===== config.mk =====
export PLATFORM = ihp-sg13g2
export DESIGN_NAME = cpu_ctrl_fsm
export DESIGN_NICKNAME = d
export VERILOG_FILES = /design/src/rtl/cpu_pkg.sv /design/src/rtl/cpu_ctrl_fsm_cond_eval.sv /design/src/rtl/cpu_ctrl_fsm.sv
export SDC_FILE = /design/constraint.sdc
export NUM_CORES = 1
export LEC_CHECK = 0
export BUFFER_PORTS_ARGS = -buffer_cell sg13g2_buf_1
export CAP_MARGIN = 25
export CORE_MARGIN = 24
export CORE_UTILIZATION = 40
export CTS_CLUSTER_SIZE = 8
export DETAILED_ROUTE_END_ITERATION = 12
export PLACE_DENSITY = 0.66
export SYNTH_ARGS = -nofsm -noshare
export SYNTH_HDL_FRONTEND = slang
export SYNTH_SLANG_ARGS = --single-unit

===== constraint.sdc =====
create_clock -name clk -period 1.7 [get_ports clk]
set_clock_uncertainty 0.2 [all_clocks]
set_input_delay 0.085 -clock clk [delete_from_list [all_inputs] [get_ports clk]]
set_output_delay 0.085 -clock clk [all_outputs]
set_load 0.02 [all_outputs]

===== src/rtl/cpu_pkg.sv =====
`default_nettype none
// cpu_pkg: opcode/condition encodings, controller state codes and decode helpers
// shared by the CR16-style multicycle control unit.
package cpu_pkg;

  localparam logic [3:0] OP_RTYPE  = 4'b0000;
  localparam logic [3:0] OP_MEM    = 4'b0100;
  localparam logic [3:0] OP_BCOND  = 4'b1100;
  localparam logic [3:0] OP_CMPI   = 4'b1011;

  localparam logic [3:0] EXT_LOAD  = 4'b0000;
  localparam logic [3:0] EXT_STOR  = 4'b0100;
  localparam logic [3:0] EXT_JCOND = 4'b1100;
  localparam logic [3:0] EXT_JAL   = 4'b1000;
  localparam logic [3:0] EXT_CMP   = 4'b1011;

  localparam logic [3:0] CC_EQ = 4'b0000;
  localparam logic [3:0] CC_NE = 4'b0001;
  localparam logic [3:0] CC_CS = 4'b0010;
  localparam logic [3:0] CC_CC = 4'b0011;
  localparam logic [3:0] CC_HI = 4'b0100;
  localparam logic [3:0] CC_LS = 4'b0101;
  localparam logic [3:0] CC_GT = 4'b0110;
  localparam logic [3:0] CC_LE = 4'b0111;
  localparam logic [3:0] CC_FS = 4'b1000;
  localparam logic [3:0] CC_FC = 4'b1001;
  localparam logic [3:0] CC_LO = 4'b1010;
  localparam logic [3:0] CC_HS = 4'b1011;
  localparam logic [3:0] CC_LT = 4'b1100;
  localparam logic [3:0] CC_GE = 4'b1101;
  localparam logic [3:0] CC_UC = 4'b1110;
  localparam logic [3:0] CC_NV = 4'b1111;

  localparam int FLAG_C = 4;
  localparam int FLAG_L = 3;
  localparam int FLAG_F = 2;
  localparam int FLAG_Z = 1;
  localparam int FLAG_N = 0;

  localparam logic [1:0] PC_SEL_INC  = 2'b00;
  localparam logic [1:0] PC_SEL_REG  = 2'b01;
  localparam logic [1:0] PC_SEL_DISP = 2'b10;

  localparam logic [2:0] ST_RESET  = 3'd0;
  localparam logic [2:0] ST_FETCH  = 3'd1;
  localparam logic [2:0] ST_DECODE = 3'd2;
  localparam logic [2:0] ST_EXEC   = 3'd3;
  localparam logic [2:0] ST_MEM_RD = 3'd4;
  localparam logic [2:0] ST_MEM_WR = 3'd5;
  localparam logic [2:0] ST_WB     = 3'd6;
  localparam logic [2:0] ST_FAULT  = 3'd7;

  typedef enum logic [2:0] {
    CLS_ALU,
    CLS_CMP,
    CLS_LOAD,
    CLS_STOR,
    CLS_JCOND,
    CLS_JAL,
    CLS_BCOND,
    CLS_ILLEGAL
  } instr_cls_e;

  function automatic logic [15:0] onehot16(input logic [3:0] idx);
    return 16'h0001 << idx;
  endfunction

  function automatic logic is_imm_op(input logic [3:0] op);
    return !(op == OP_RTYPE || op == OP_MEM || op == OP_BCOND);
  endfunction

  // Only the memory/jump group has reserved ext codes; every other op is an ALU form.
  function automatic instr_cls_e decode_cls(input logic [3:0] op, input logic [3:0] ext);
    if (op == OP_MEM) begin
      case (ext)
        EXT_LOAD:  return CLS_LOAD;
        EXT_STOR:  return CLS_STOR;
        EXT_JCOND: return CLS_JCOND;
        EXT_JAL:   return CLS_JAL;
        default:   return CLS_ILLEGAL;
      endcase
    end else if (op == OP_BCOND) begin
      return CLS_BCOND;
    end else if ((op == OP_RTYPE && ext == EXT_CMP) || op == OP_CMPI) begin
      return CLS_CMP;
    end
    return CLS_ALU;
  endfunction

endpackage
`default_nettype wire


===== src/rtl/cpu_ctrl_fsm_cond_eval.sv =====
`default_nettype none
// cond_eval: combinational branch-condition evaluation from the PSR flags.
module cond_eval
  import cpu_pkg::*;
(
  input  logic [3:0] cond,
  input  logic [4:0] flags,
  output logic       taken
);

  logic c, l, f, z, n;

  assign c = flags[FLAG_C];
  assign l = flags[FLAG_L];
  assign f = flags[FLAG_F];
  assign z = flags[FLAG_Z];
  assign n = flags[FLAG_N];

  always_comb begin
    case (cond)
      CC_EQ:   taken = z;
      CC_NE:   taken = !z;
      CC_CS:   taken = c;
      CC_CC:   taken = !c;
      CC_HI:   taken = l;
      CC_LS:   taken = !l;
      CC_GT:   taken = n;
      CC_LE:   taken = !n;
      CC_FS:   taken = f;
      CC_FC:   taken = !f;
      CC_LO:   taken = !l && !z;
      CC_HS:   taken = l || z;
      CC_LT:   taken = !n && !z;
      CC_GE:   taken = n || z;
      CC_UC:   taken = 1'b1;
      default: taken = 1'b0;
    endcase
  end

endmodule
`default_nettype wire


===== src/rtl/cpu_ctrl_fsm.sv =====
`default_nettype none
// cpu_ctrl_fsm: multicycle control unit with memory wait states, branch evaluation
// and a bus-fault timeout. Every output is registered and reflects the current state.
module cpu_ctrl_fsm
  import cpu_pkg::*;
#(
  parameter int DATA_W       = 16,
  parameter int NUM_REGS     = 16,
  parameter int WAIT_TIMEOUT = 15,
  localparam int REG_SEL_W   = $clog2(NUM_REGS)
) (
  input  logic                 clk,
  input  logic                 reset,
  input  logic [DATA_W-1:0]    instr_in,
  input  logic                 mem_ready,
  input  logic [4:0]           flags,
  output logic [DATA_W-1:0]    ir,
  output logic [REG_SEL_W-1:0] src_a_sel,
  output logic [REG_SEL_W-1:0] src_b_sel,
  output logic [NUM_REGS-1:0]  reg_en,
  output logic                 imm_sel,
  output logic                 wb_sel,
  output logic                 flag_en,
  output logic                 pc_en,
  output logic [1:0]           pc_sel,
  output logic                 addr_sel,
  output logic                 mem_w_en,
  output logic                 link_en,
  output logic                 bus_fault,
  output logic                 illegal
);

  localparam int CNT_W = (WAIT_TIMEOUT > 1) ? $clog2(WAIT_TIMEOUT + 1) : 1;
  localparam logic [CNT_W-1:0] CNT_LAST = CNT_W'(WAIT_TIMEOUT - 1);

  logic [2:0]          r_state;
  logic [CNT_W-1:0]    r_wait_cnt;
  logic                r_taken;
  logic                w_cond_true;
  logic                w_rd_bad;
  logic                w_timeout;
  logic [15:0]         w_oh16;
  logic [NUM_REGS-1:0] w_rd_oh;
  instr_cls_e          w_cls;

  cond_eval u_cond_eval (
    .cond  (ir[11:8]),
    .flags (flags),
    .taken (w_cond_true)
  );

  assign w_oh16  = onehot16(ir[11:8]);
  assign w_rd_oh = w_oh16[NUM_REGS-1:0];

  generate
    if (NUM_REGS < 16) begin : g_rd_range
      assign w_rd_bad = (ir[11:8] >= 4'(NUM_REGS));
    end else begin : g_rd_full
      assign w_rd_bad = 1'b0;
    end
  endgenerate

  // A register-writing instruction aimed past the register file decays to an illegal NOP.
  always_comb begin
    w_cls = decode_cls(ir[15:12], ir[7:4]);
    if (w_rd_bad && (w_cls inside {CLS_ALU, CLS_LOAD, CLS_JAL})) begin
      w_cls = CLS_ILLEGAL;
    end
  end

  assign w_timeout = (WAIT_TIMEOUT != 0) && (r_wait_cnt == CNT_LAST);

  always_ff @(posedge clk) begin
    if (reset) begin
      r_state    <= ST_RESET;
      r_wait_cnt <= '0;
      r_taken    <= 1'b0;
      ir         <= '0;
      src_a_sel  <= '0;
      src_b_sel  <= '0;
      reg_en     <= '0;
      imm_sel    <= 1'b0;
      wb_sel     <= 1'b1;
      flag_en    <= 1'b0;
      pc_en      <= 1'b0;
      pc_sel     <= PC_SEL_INC;
      addr_sel   <= 1'b0;
      mem_w_en   <= 1'b0;
      link_en    <= 1'b0;
      bus_fault  <= 1'b0;
      illegal    <= 1'b0;
    end else begin
      // Outputs are set on entry to the state they belong to; strobes idle otherwise.
      reg_en     <= '0;
      flag_en    <= 1'b0;
      pc_en      <= 1'b0;
      pc_sel     <= PC_SEL_INC;
      addr_sel   <= 1'b0;
      mem_w_en   <= 1'b0;
      link_en    <= 1'b0;
      wb_sel     <= 1'b1;
      illegal    <= 1'b0;
      r_wait_cnt <= '0;

      case (r_state)
        ST_RESET: r_state <= ST_FETCH;

        ST_FETCH: begin
          if (mem_ready) begin
            ir        <= instr_in;
            src_a_sel <= instr_in[8 +: REG_SEL_W];
            src_b_sel <= instr_in[0 +: REG_SEL_W];
            imm_sel   <= is_imm_op(instr_in[15:12]);
            r_state   <= ST_DECODE;
          end else if (w_timeout) begin
            bus_fault <= 1'b1;
            r_state   <= ST_FAULT;
          end else begin
            r_wait_cnt <= r_wait_cnt + 1'b1;
          end
        end

        ST_DECODE: begin
          r_taken <= w_cond_true;
          r_state <= ST_EXEC;
          case (w_cls)
            CLS_ALU: begin
              reg_en  <= w_rd_oh;
              flag_en <= 1'b1;
            end
            CLS_CMP: flag_en <= 1'b1;
            CLS_LOAD: addr_sel <= 1'b1;
            CLS_STOR: begin
              addr_sel <= 1'b1;
              mem_w_en <= 1'b1;
            end
            CLS_JAL: begin
              link_en <= 1'b1;
              reg_en  <= w_rd_oh;
              pc_sel  <= PC_SEL_REG;
              pc_en   <= 1'b1;
            end
            CLS_JCOND: if (w_cond_true) begin
              pc_sel <= PC_SEL_REG;
              pc_en  <= 1'b1;
            end
            CLS_BCOND: if (w_cond_true) begin
              pc_sel <= PC_SEL_DISP;
              pc_en  <= 1'b1;
            end
            default: begin
              illegal <= 1'b1;
              pc_en   <= 1'b1;
              r_state <= ST_WB;
            end
          endcase
        end

        ST_EXEC: begin
          case (w_cls)
            CLS_LOAD: begin
              addr_sel <= 1'b1;
              r_state  <= ST_MEM_RD;
            end
            CLS_STOR: begin
              addr_sel <= 1'b1;
              mem_w_en <= 1'b1;
              r_state  <= ST_MEM_WR;
            end
            CLS_JAL: r_state <= ST_FETCH;
            CLS_JCOND, CLS_BCOND: begin
              if (r_taken) begin
                r_state <= ST_FETCH;
              end else begin
                pc_en   <= 1'b1;
                r_state <= ST_WB;
              end
            end
            default: begin
              pc_en   <= 1'b1;
              r_state <= ST_WB;
            end
          endcase
        end

        ST_MEM_RD: begin
          if (mem_ready) begin
            wb_sel  <= 1'b0;
            reg_en  <= w_rd_oh;
            pc_en   <= 1'b1;
            r_state <= ST_WB;
          end else if (w_timeout) begin
            bus_fault <= 1'b1;
            r_state   <= ST_FAULT;
          end else begin
            addr_sel   <= 1'b1;
            r_wait_cnt <= r_wait_cnt + 1'b1;
          end
        end

        ST_MEM_WR: begin
          if (mem_ready) begin
            pc_en   <= 1'b1;
            r_state <= ST_WB;
          end else if (w_timeout) begin
            bus_fault <= 1'b1;
            r_state   <= ST_FAULT;
          end else begin
            addr_sel   <= 1'b1;
            mem_w_en   <= 1'b1;
            r_wait_cnt <= r_wait_cnt + 1'b1;
          end
        end

        ST_WB: r_state <= ST_FETCH;

        ST_FAULT: r_state <= ST_FAULT;

        default: r_state <= ST_RESET;
      endcase
    end
  end

endmodule
`default_nettype wire


==> flow_summary.yaml, run 1 <==
sta:
  maxSlewViolCount: 0
  final.period_utilization_pct: 91.7
  tns_ps: 0
  fmax_ghz: 0.642
  period_minus_slack_ps: 1560
  rsz0062_at_grt: "no"
  relSlewSlack_pct: 82.6
  worst_pin_slew_ps: 436
  setup_violations: 0
  final_hold_viol_count: 0
  drv_fanout: 0
place:
  place_congestion: 0.518
  dp_cells: 399
  portBuffers: 74
  dp.final_hpwl_um: 7340
setup_path:
  cp-start-kind: "flop"
  worstPathArrival_ps: 1470
  regToRegSetupSlack_ps: 140
  r2r_start: "r_state[1]"
  critical_path_class: "reg -> reg"
  reg2regPathDepth: 7
  r2r-end: "reg_en[3]"
  crit_required_ps: 1610
  critPathCaptureType: "flop"
  critPathMaxFanout: 8
grt:
  grt_pass1_wl_um: 14800
  grt_util_metal4_pct: 0.115
  grt_max_degree: 9
  grtUsagemetal3_pct: 8.72
  gr-total-overflow: 0
  grt_pass1_vias: 2317
  grt.metal2_usage_pct: 13.9
  busiest_layer: "Metal2"
  antenna_found_initial: 0
  grtUsageTotal_pct: 5.54
detailed_routing:
  vias: 2203
  dr_wl_metal4_um: 176
  metal3WireLength_um: 4200
  routed_wl_um: 9370
  ant_nets: 0
  drt-metal2-wl_um: 4990
  first_pass_iters: 4
  avgViaCountPerCell: 5.05
  drtIter0Drc: 116
  drc: 0
  wl_per_cell_um: 21.5
final_layout:
  antenna_cells: 0
  syn2layout_area_growth_pct: 30.1
  final_common_cell: "buf_1"
  nets: 457
  drive_above_1_share_pct: 4.13
  final_cell_mix: "97 x buf_1, 51 x dfrbpq_1, 51 x tiehi, 41 x nand2_1, 30 x nor2_1"
  instances_no_fill: 436
synth:
  synthCells: 273
  synth.distinct_cells: 32
  yosysWarnings: 1
  synth-seq-cells: 51
  syn_area_mm2: 0.00452
  avgSynthCellArea_um2: 16.6
  yosysSeqAreaShare_pct: 55.3
  ys.flop_type: "dfrbpq_1"
die:
  taps: 0
  core_area_mm2: 0.0108
  num_io_pins: 75
  floorplan.initialDensity_pct: 41.7
  chipHeight_um: 154
  rows: 27
  dieArea_mm2: 0.0238
  die_w_um: 154
hold_path:
  min_path_cells: 4
  min_from: "flags[4]"
  hold_path_class: "in -> reg"
  min_to: "pc_sel[1]"
cts:
  cts_tree: "done"
  cts_sinks: 51
  clk_path_buf_depth: 2
  cts-buffers-inserted: 9
  insertion_delay_ps: 230
  clkSlewWorstSetupHoldPaths_ps: 50
  cts.repair.resized: 0
  htreeDepth: 3
  root_buffer: "buf_4"
pwr:
  power.leakage_nw: 329
  ir_worst_vdd_v: 0.00445
  power-per-cell-area_mw_per_mm2: 427
job:
  maxCapViolCount: 0
run_status:
  status: "finished, final reports clean"
==> registers in the layout, indices dropped and copies added, names as in the netlist <==
name / count
addr_sel: 1
bus_fault: 1
flag_en: 1
illegal: 1
imm_sel: 1
ir: 16
link_en: 1
mem_w_en: 1
pc_en: 1
pc_sel: 2
r_state: 3
r_taken: 1
r_wait_cnt: 4
reg_en: 16
wb_sel: 1
==> where the power goes <==
part	internal, mW	total (mW)	switching (mW)
logic	0.131	0.334	0.203
registers	1.69	1.72	0.0352
clock network	0.204	0.459	0.255
total	2.02	2.51	0.493
==> cell families after synthesis <==
| logic type | synth area share, % |
|---|---|
| AND/OR/NAND/NOR | 27.3 |
| other | 0.161 |
| flip-flops | 55.3 |
| XOR/XNOR | 1.28 |
| buffers and inverters | 5.78 |
| AO/OA/AOI/OAI | 9.43 |
| multiplexers | 0.803 |
==> stage by stage <==
stage | utilization, % | hold slack [ps] | setup slack (ps) | area (µm²) | power (mW)
3_3_place_gp | 49.7 | 49.9 | 137 | 5380 | 2.04
3_5_place_dp | 49.7 | 55.8 | 106 | 5380 | 2.04
4_1_cts | 54.0 | 59.2 | 86.5 | 5850 | 2.52
6_report | 54.3 | 70.3 | 142 | 5880 | 2.51
5_1_grt | 54.3 | 93.2 | 26.1 | 5880 | 2.63
2_1_floorplan | - | -9.24 | 219 | 4880 | 1.95
==> worst max-delay path, stage by stage, from the launching register on <==
cell	delay, ps
dfrbpq_1	260
nor2b_2	190
nand4_1	180
nor4_2	150
a221oi_1	70
buf_2	140
nor3_2	120
nor2b_1	120
==> layout make-up <==
cell class	instances	area (µm²)
multi-input combinational	190	1750
clock buffer	9	131
timing repair buffer	119	1040
inverter	11	59.9
fill	629	4950
sequential	51	2500
tie	51	370
clock inverter	5	27.2
==> cell usage after synthesis, types with 4 or more instances <==
| library cell | count | area [µm²] |
|---|---|---|
| nor4_1 | 6 | 65.3 |
| buf_1 | 14 | 102 |
| a22oi_1 | 6 | 65.1 |
| nand2_1 | 41 | 298 |
| dfrbpq_1 | 51 | 2500 |
| nor3_1 | 9 | 81.6 |
| nand3_1 | 4 | 36.3 |
| nor2_1 | 30 | 218 |
| a21oi_1 | 26 | 236 |
| o21ai_1 | 6 | 54.4 |
| nor2b_1 | 15 | 136 |
| and2_1 | 15 | 136 |
| or2_1 | 5 | 45.4 |
| a221oi_1 | 4 | 58.1 |
| inv_1 | 11 | 59.9 |
==> routing by layer <==
layer   vias to the layer above  part of all wire [%]
Metal1                     1215                     -
Metal2                      951                    53
Metal3                       37                    45
Metal4                        0                   1.9
Metal5                        -                     0
==> repair_timing <==
action                                  4_1_cts  5_1_grt
endpoints found under the hold margin        25        0
endpoints found under the setup margin        0       12
setup buffers                                 0        4
hold buffers                                 19        0
==> worst max-delay path by stage <==
stage                     from        end  depth (start not counted)
global placement        ir[15]  reg_en[2]                          6
finish              r_state[1]  reg_en[3]                          7
global route        r_state[1]  reg_en[7]                          7
CTS                 r_state[1]  reg_en[3]                          6
detailed placement  r_state[1]  reg_en[3]                          6
floorplan           r_state[1]  reg_en[3]                          7
Power figures use the tool's default switching activity.
==> run 2, diff against run 1 <==
--- a/config.mk
+++ b/config.mk
@@ -11,7 +11,7 @@
 export CORE_UTILIZATION = 40
 export CTS_CLUSTER_SIZE = 8
 export DETAILED_ROUTE_END_ITERATION = 12
-export PLACE_DENSITY = 0.66
+export PLACE_DENSITY = 0.69
 export SYNTH_ARGS = -nofsm -noshare
 export SYNTH_HDL_FRONTEND = slang
 export SYNTH_SLANG_ARGS = --single-unit
==> constraint.sdc (replaced) <==
create_clock -name clk -period 1.4 [get_ports clk]
set_clock_uncertainty 0.2 [all_clocks]
set_input_delay 0.07 -clock clk [delete_from_list [all_inputs] [get_ports clk]]
set_output_delay 0.07 -clock clk [all_outputs]
set_load 0.02 [all_outputs]
==> run 2 against run 1 <==
  * Die area unchanged
  * Via count is 7.3% higher
  * Register-to-register slack got worse by 130 ps
  * Critical path depth is 2 higher
  * Cell count is 6.9% higher
  * Power grew 25%
  * Utilization up 2.8 points
  * Sequential power rose by 21%
  * Critical path type unchanged
==> flow_summary.yaml, run 2 (same netlist as run 1, synthesis figures left out) <==
run_status:
  status: "finished, final reports clean"
detailed_routing:
  dr_wl_metal4_um: 288
  top_layer: "Metal4"
  avgViaCountPerCell: 5.07
  drtIter0Drc: 180
  drt-metal2-wl_um: 5040
  wl_per_cell_um: 20.8
  metal3WireLength_um: 4370
  vias: 2364
  ant_nets: 0
  routed_wl_um: 9690
  drc: 0
  first_pass_iters: 4
sta:
  final_hold_viol_count: 0
  worst_pin_slew_ps: 252
  drv_fanout: 0
  relSlewSlack_pct: 90.0
  final.period_utilization_pct: 98.9
  maxSlewViolCount: 0
  fin_ws_ps: 15.2
  rsz0062_at_grt: "yes"
  period_minus_slack_ps: 1380
  fmax_ghz: 0.722
  setup_violations: 0
cts:
  cts_sinks: 51
  htreeDepth: 3
  clkSlewWorstSetupHoldPaths_ps: 50
  clk_path_buf_depth: 2
  cts_tree: "done"
  cts-buffers-inserted: 9
  insertion_delay_ps: 240
  root_buffer: "buf_4"
hold_path:
  hold_path_class: "in -> reg"
final_layout:
  drive_above_1_share_pct: 7.73
  final_cell_mix: "118 x buf_1, 51 x tiehi, 45 x dfrbpq_1, 41 x nand2_1, 27 x nor2_1"
  syn2layout_area_growth_pct: 36.9
  final_common_cell: "buf_1"
  n_fill_cell: 620
  antenna_cells: 0
  top_regs: "ir (16), reg_en (16), r_wait_cnt (4)"
  utilization_pct: 57.2
  nets: 487
  instances_no_fill: 466
  final_area_mm2: 0.00619
pwr:
  power.leakage_nw: 315
  totalPowerFinal_mw: 3.13
  power.switching_mw: 0.633
  ir_worst_vdd_v: 0.0135
  netSwitchingFraction_pct: 20.2
  power_frac_seq_pct: 66.5
  clkPwrFrac_pct: 18.5
  intPower_mw: 2.50
  p_comb_share_pct: 15.0
  power-per-cell-area_mw_per_mm2: 506
setup_path:
  cpMaxStageDelayCell: "dfrbpq_1"
  critPathCaptureType: "flop"
  critPathMaxFanout: 4
  cp-start-kind: "flop"
  worstPathArrival_ps: 1310
  cp_common_cell: "buf_1"
  crit_chain: "nor2_1 -> nand2_1 -> nor4_2 -> a221oi_1 -> buf_2 -> buf_1 -> buf_1 -> nor2_2 -> and2_1"
  max_stage_delay_ps: 200
  regToRegSetupSlack_ps: 20
  crit_required_ps: 1320
  critical_path_class: "reg -> reg"
die:
  num_io_pins: 75
  die_w_um: 154
  floorplan.initialDensity_pct: 41.7
  rows: 27
  chipHeight_um: 154
  dieArea_mm2: 0.0238
  core_area_mm2: 0.0108
  taps: 0
place:
  dp_cells: 422
  portBuffers: 74
  place_congestion: 0.549
  post-place-ws_ps: -26.6
  dp.final_hpwl_um: 7510
  place_area_mm2: 0.00555
grt:
  gr-total-overflow: 0
  grt_pass1_vias: 2440
  grt_pass1_wl_um: 15300
  antenna_found_initial: 0
  grt_max_degree: 9
  grtUsageTotal_pct: 5.73
job:
  maxCapViolCount: 0
[run 2: per-layer routing]
| metal | vias to the layer above | global-route usage [%] |
|---|---|---|
| Metal5 | - | 0 |
| Metal1 | 1274 | - |
| Metal2 | 1037 | 14.3 |
| Metal4 | 0 | 0.210 |
| Metal3 | 53 | 9.07 |
[run 2: final timing paths]
check / start / end / cells after the start
setup / recovery: ir[4] / reg_en[13] / 9
hold / removal: reset / ir[14] / 4
setup reg to reg: ir[4] / reg_en[13] / 9
hold reg to reg: bus_fault / bus_fault / 2
[run 2: cell type report]
cell class / count / area, µm² / area share [%]
clock inverters: 5 / 27.2 / 0.440
flip-flops and latches: 51 / 2510 / 40.5
repair buffers: 149 / 1310 / 21.2
inverters: 11 / 59.9 / 0.967
clock buffers: 9 / 131 / 2.11
tie cells: 51 / 370 / 5.98
multi-input cells: 190 / 1780 / 28.8
[run 2: power groups by stage]
stage	Clock, mW	Combinational, mW	Sequential [mW]
finish	0.578	0.471	2.08
CTS	0.593	0.450	2.08
detailed placement	0	0.399	2.11
global route	0.651	0.524	2.08
floorplan	0	0.238	2.13
global placement	0	0.392	2.11
[run 2: critical path: cells and delay by family, from the launching register on]
family | cells | cell delay (ps)
compound gates | 1 | 60
simple gates | 5 | 530
buf+inv | 3 | 260
flops | 1 | 200
[run 2: per-stage QoR]
| step | setup TNS (ps) | hold WS, ps |
|---|---|---|
| 2_1_floorplan | -95.7 | -24.2 |
| 4_1_cts | -14.7 | 48.7 |
| 5_1_grt | -550 | 72.8 |
| 6_report | 0 | 60.5 |
| 3_5_place_dp | -39.9 | 39.9 |
| 3_3_place_gp | 0 | 35.6 |
[run 2: timing repair]
| action | in CTS | in global routing |
|---|---|---|
| pin swaps | 3 | 4 |
| setup buffers | 4 | 5 |
| setup endpoints to repair | 10 | 41 |
| gates resized for setup | 4 | 15 |
| hold buffers | 21 | 0 |
| hold endpoints to repair | 24 | 0 |
==> run 3, diff against run 2 <==
--- a/config.mk
+++ b/config.mk
@@ -7,11 +7,13 @@
 export LEC_CHECK = 0
 export BUFFER_PORTS_ARGS = -buffer_cell sg13g2_buf_1
 export CAP_MARGIN = 25
+export CELL_PAD_IN_SITES_DETAIL_PLACEMENT = 0
+export CELL_PAD_IN_SITES_GLOBAL_PLACEMENT = 1
 export CORE_MARGIN = 24
-export CORE_UTILIZATION = 40
+export CORE_UTILIZATION = 37
 export CTS_CLUSTER_SIZE = 8
 export DETAILED_ROUTE_END_ITERATION = 12
-export PLACE_DENSITY = 0.69
+export PLACE_DENSITY = 0.79
 export SYNTH_ARGS = -nofsm -noshare
 export SYNTH_HDL_FRONTEND = slang
 export SYNTH_SLANG_ARGS = --single-unit
==> run 3 against run 2 <==
  * Cell area up 0.53%
  * Global-route usage down 0.17 points
  * Clock power down 2%
  * Via count up 0.72%
  * Combinational power about the same
  * Register-to-register slack better by 20 ps
  * Critical endpoint is now reg_en[3]
==> flow_summary.yaml, run 3 (same netlist as run 1, synthesis figures left out) <==
sta:
  fin_ws_ps: 33.8
  fmax_ghz: 0.732
  worst_pin_slew_ps: 220
  hold_ws_ps: 47.4
  rsz0062_at_grt: "yes"
  final_hold_viol_count: 0
  relSlewSlack_pct: 91.2
  final.period_utilization_pct: 97.6
  setup_violations: 0
  maxSlewViolCount: 0
  drv_fanout: 0
  period_minus_slack_ps: 1370
detailed_routing:
  metal3WireLength_um: 4600
  first_pass_iters: 4
  drt-metal2-wl_um: 5310
  wl_per_cell_um: 21.8
  dr_wl_metal4_um: 234
  vias: 2381
  drtIter0Drc: 188
  routed_wl_um: 10100
  ant_nets: 0
  avgViaCountPerCell: 5.11
  drc: 0
setup_path:
  critPathCaptureType: "flop"
  critical_path_class: "reg -> reg"
  critPathMaxFanout: 4
  cp-start-kind: "flop"
  crit_required_ps: 1310
  worstPathArrival_ps: 1270
  regToRegSetupSlack_ps: 30
final_layout:
  final_common_cell: "buf_1"
  antenna_cells: 0
  syn2layout_area_growth_pct: 37.7
  nets: 487
  final_cell_mix: "116 x buf_1, 51 x tiehi, 46 x dfrbpq_1, 41 x nand2_1, 26 x a21oi_1"
  utilization_pct: 53.2
  drive_above_1_share_pct: 9.87
  final_area_mm2: 0.00622
  top_regs: "ir (16), reg_en (16), r_wait_cnt (4)"
grt:
  grt_max_degree: 9
  gr-total-overflow: 0
  grtUsageTotal_pct: 5.56
  grt_pass1_vias: 2457
  antenna_found_initial: 0
  grt_pass1_wl_um: 16100
pwr:
  netSwitchingFraction_pct: 20.1
  power.leakage_nw: 362
  clkPwrFrac_pct: 18.2
  power-per-cell-area_mw_per_mm2: 502
  p_comb_share_pct: 15.0
  intPower_mw: 2.49
  power_frac_seq_pct: 66.8
  power.switching_mw: 0.629
  ir_worst_vdd_v: 0.00628
die:
  chipHeight_um: 159
  core_area_mm2: 0.0117
  rows: 28
  floorplan.initialDensity_pct: 38.7
  taps: 0
  num_io_pins: 75
  dieArea_mm2: 0.0251
  die_w_um: 159
cts:
  insertion_delay_ps: 230
  htreeDepth: 3
  clkSlewWorstSetupHoldPaths_ps: 50
  cts_tree: "done"
  root_buffer: "buf_4"
  cts-buffers-inserted: 9
  cts_sinks: 51
  clk_path_buf_depth: 2
place:
  dp.final_hpwl_um: 7650
  place_area_mm2: 0.00553
  place_congestion: 0.535
  post-place-ws_ps: -4.01
  portBuffers: 74
run_status:
  status: "finished, final reports clean"
hold_path:
  hold_path_class: "in -> reg"
job:
  maxCapViolCount: 0
-- run 3: final timing paths --
| check | start | depth (start not counted) | to |
|---|---|---|---|
| min reg2reg | bus_fault | 2 | bus_fault |
| max | r_state[1] | 7 | reg_en[3] |
| max reg2reg | r_state[1] | 7 | reg_en[3] |
| min | reset | 4 | r_wait_cnt[0] |
-- run 3: through the flow --
stage | instances | setup TNS [ps] | power (mW)
detailed placement | 419 | -4.01 | 2.51
global route | 466 | -541 | 3.28
CTS | 458 | -9.81 | 3.12
finish | 466 | 0 | 3.12
global placement | 419 | 0 | 2.50
floorplan | 323 | -95.7 | 2.37
-- run 3: routing by layer --
layer / global-route usage, % / part of all wire [%] / vias to the layer above
Metal3: 8.89 / 45 / 47
Metal1: - / - / 1281
Metal4: 0 / 2.3 / 0
Metal5: 0 / 0 / -
Metal2: 13.9 / 52 / 1053
-- run 3: layout make-up --
class	count	area, µm²
tie	51	370
fill	701	5460
inverter	11	59.9
sequential	51	2510
clock inverter	5	27.2
clock buffer	9	131
timing repair buffer	149	1290
multi-input combinational	190	1830
-- run 3: timing repair --
item | in CTS | in global routing
endpoints found under the setup margin | 5 | 30
endpoints found under the hold margin | 23 | 0
hold buffers | 20 | 0
setup buffers | 5 | 10
gates resized for setup | 1 | 24
pin swaps | 2 | 10
-- run 3: power by group through the flow --
stage	clock (mW)	combinational, mW	sequential [mW]
final	0.567	0.469	2.09
after global routing	0.667	0.526	2.09
after CTS	0.601	0.437	2.08
after detailed placement	0	0.399	2.11
after global placement	0	0.395	2.11
after floorplan	0	0.238	2.13
-- run 3: worst max-delay path, cell delays in order (launching register included) --
cell	delay [ps]
dfrbpq_2	200
nor2b_2	120
nand4_1	170
nor4_2	120
a221oi_1	60
buf_2	110
nor3_2	130
nor2b_2	140
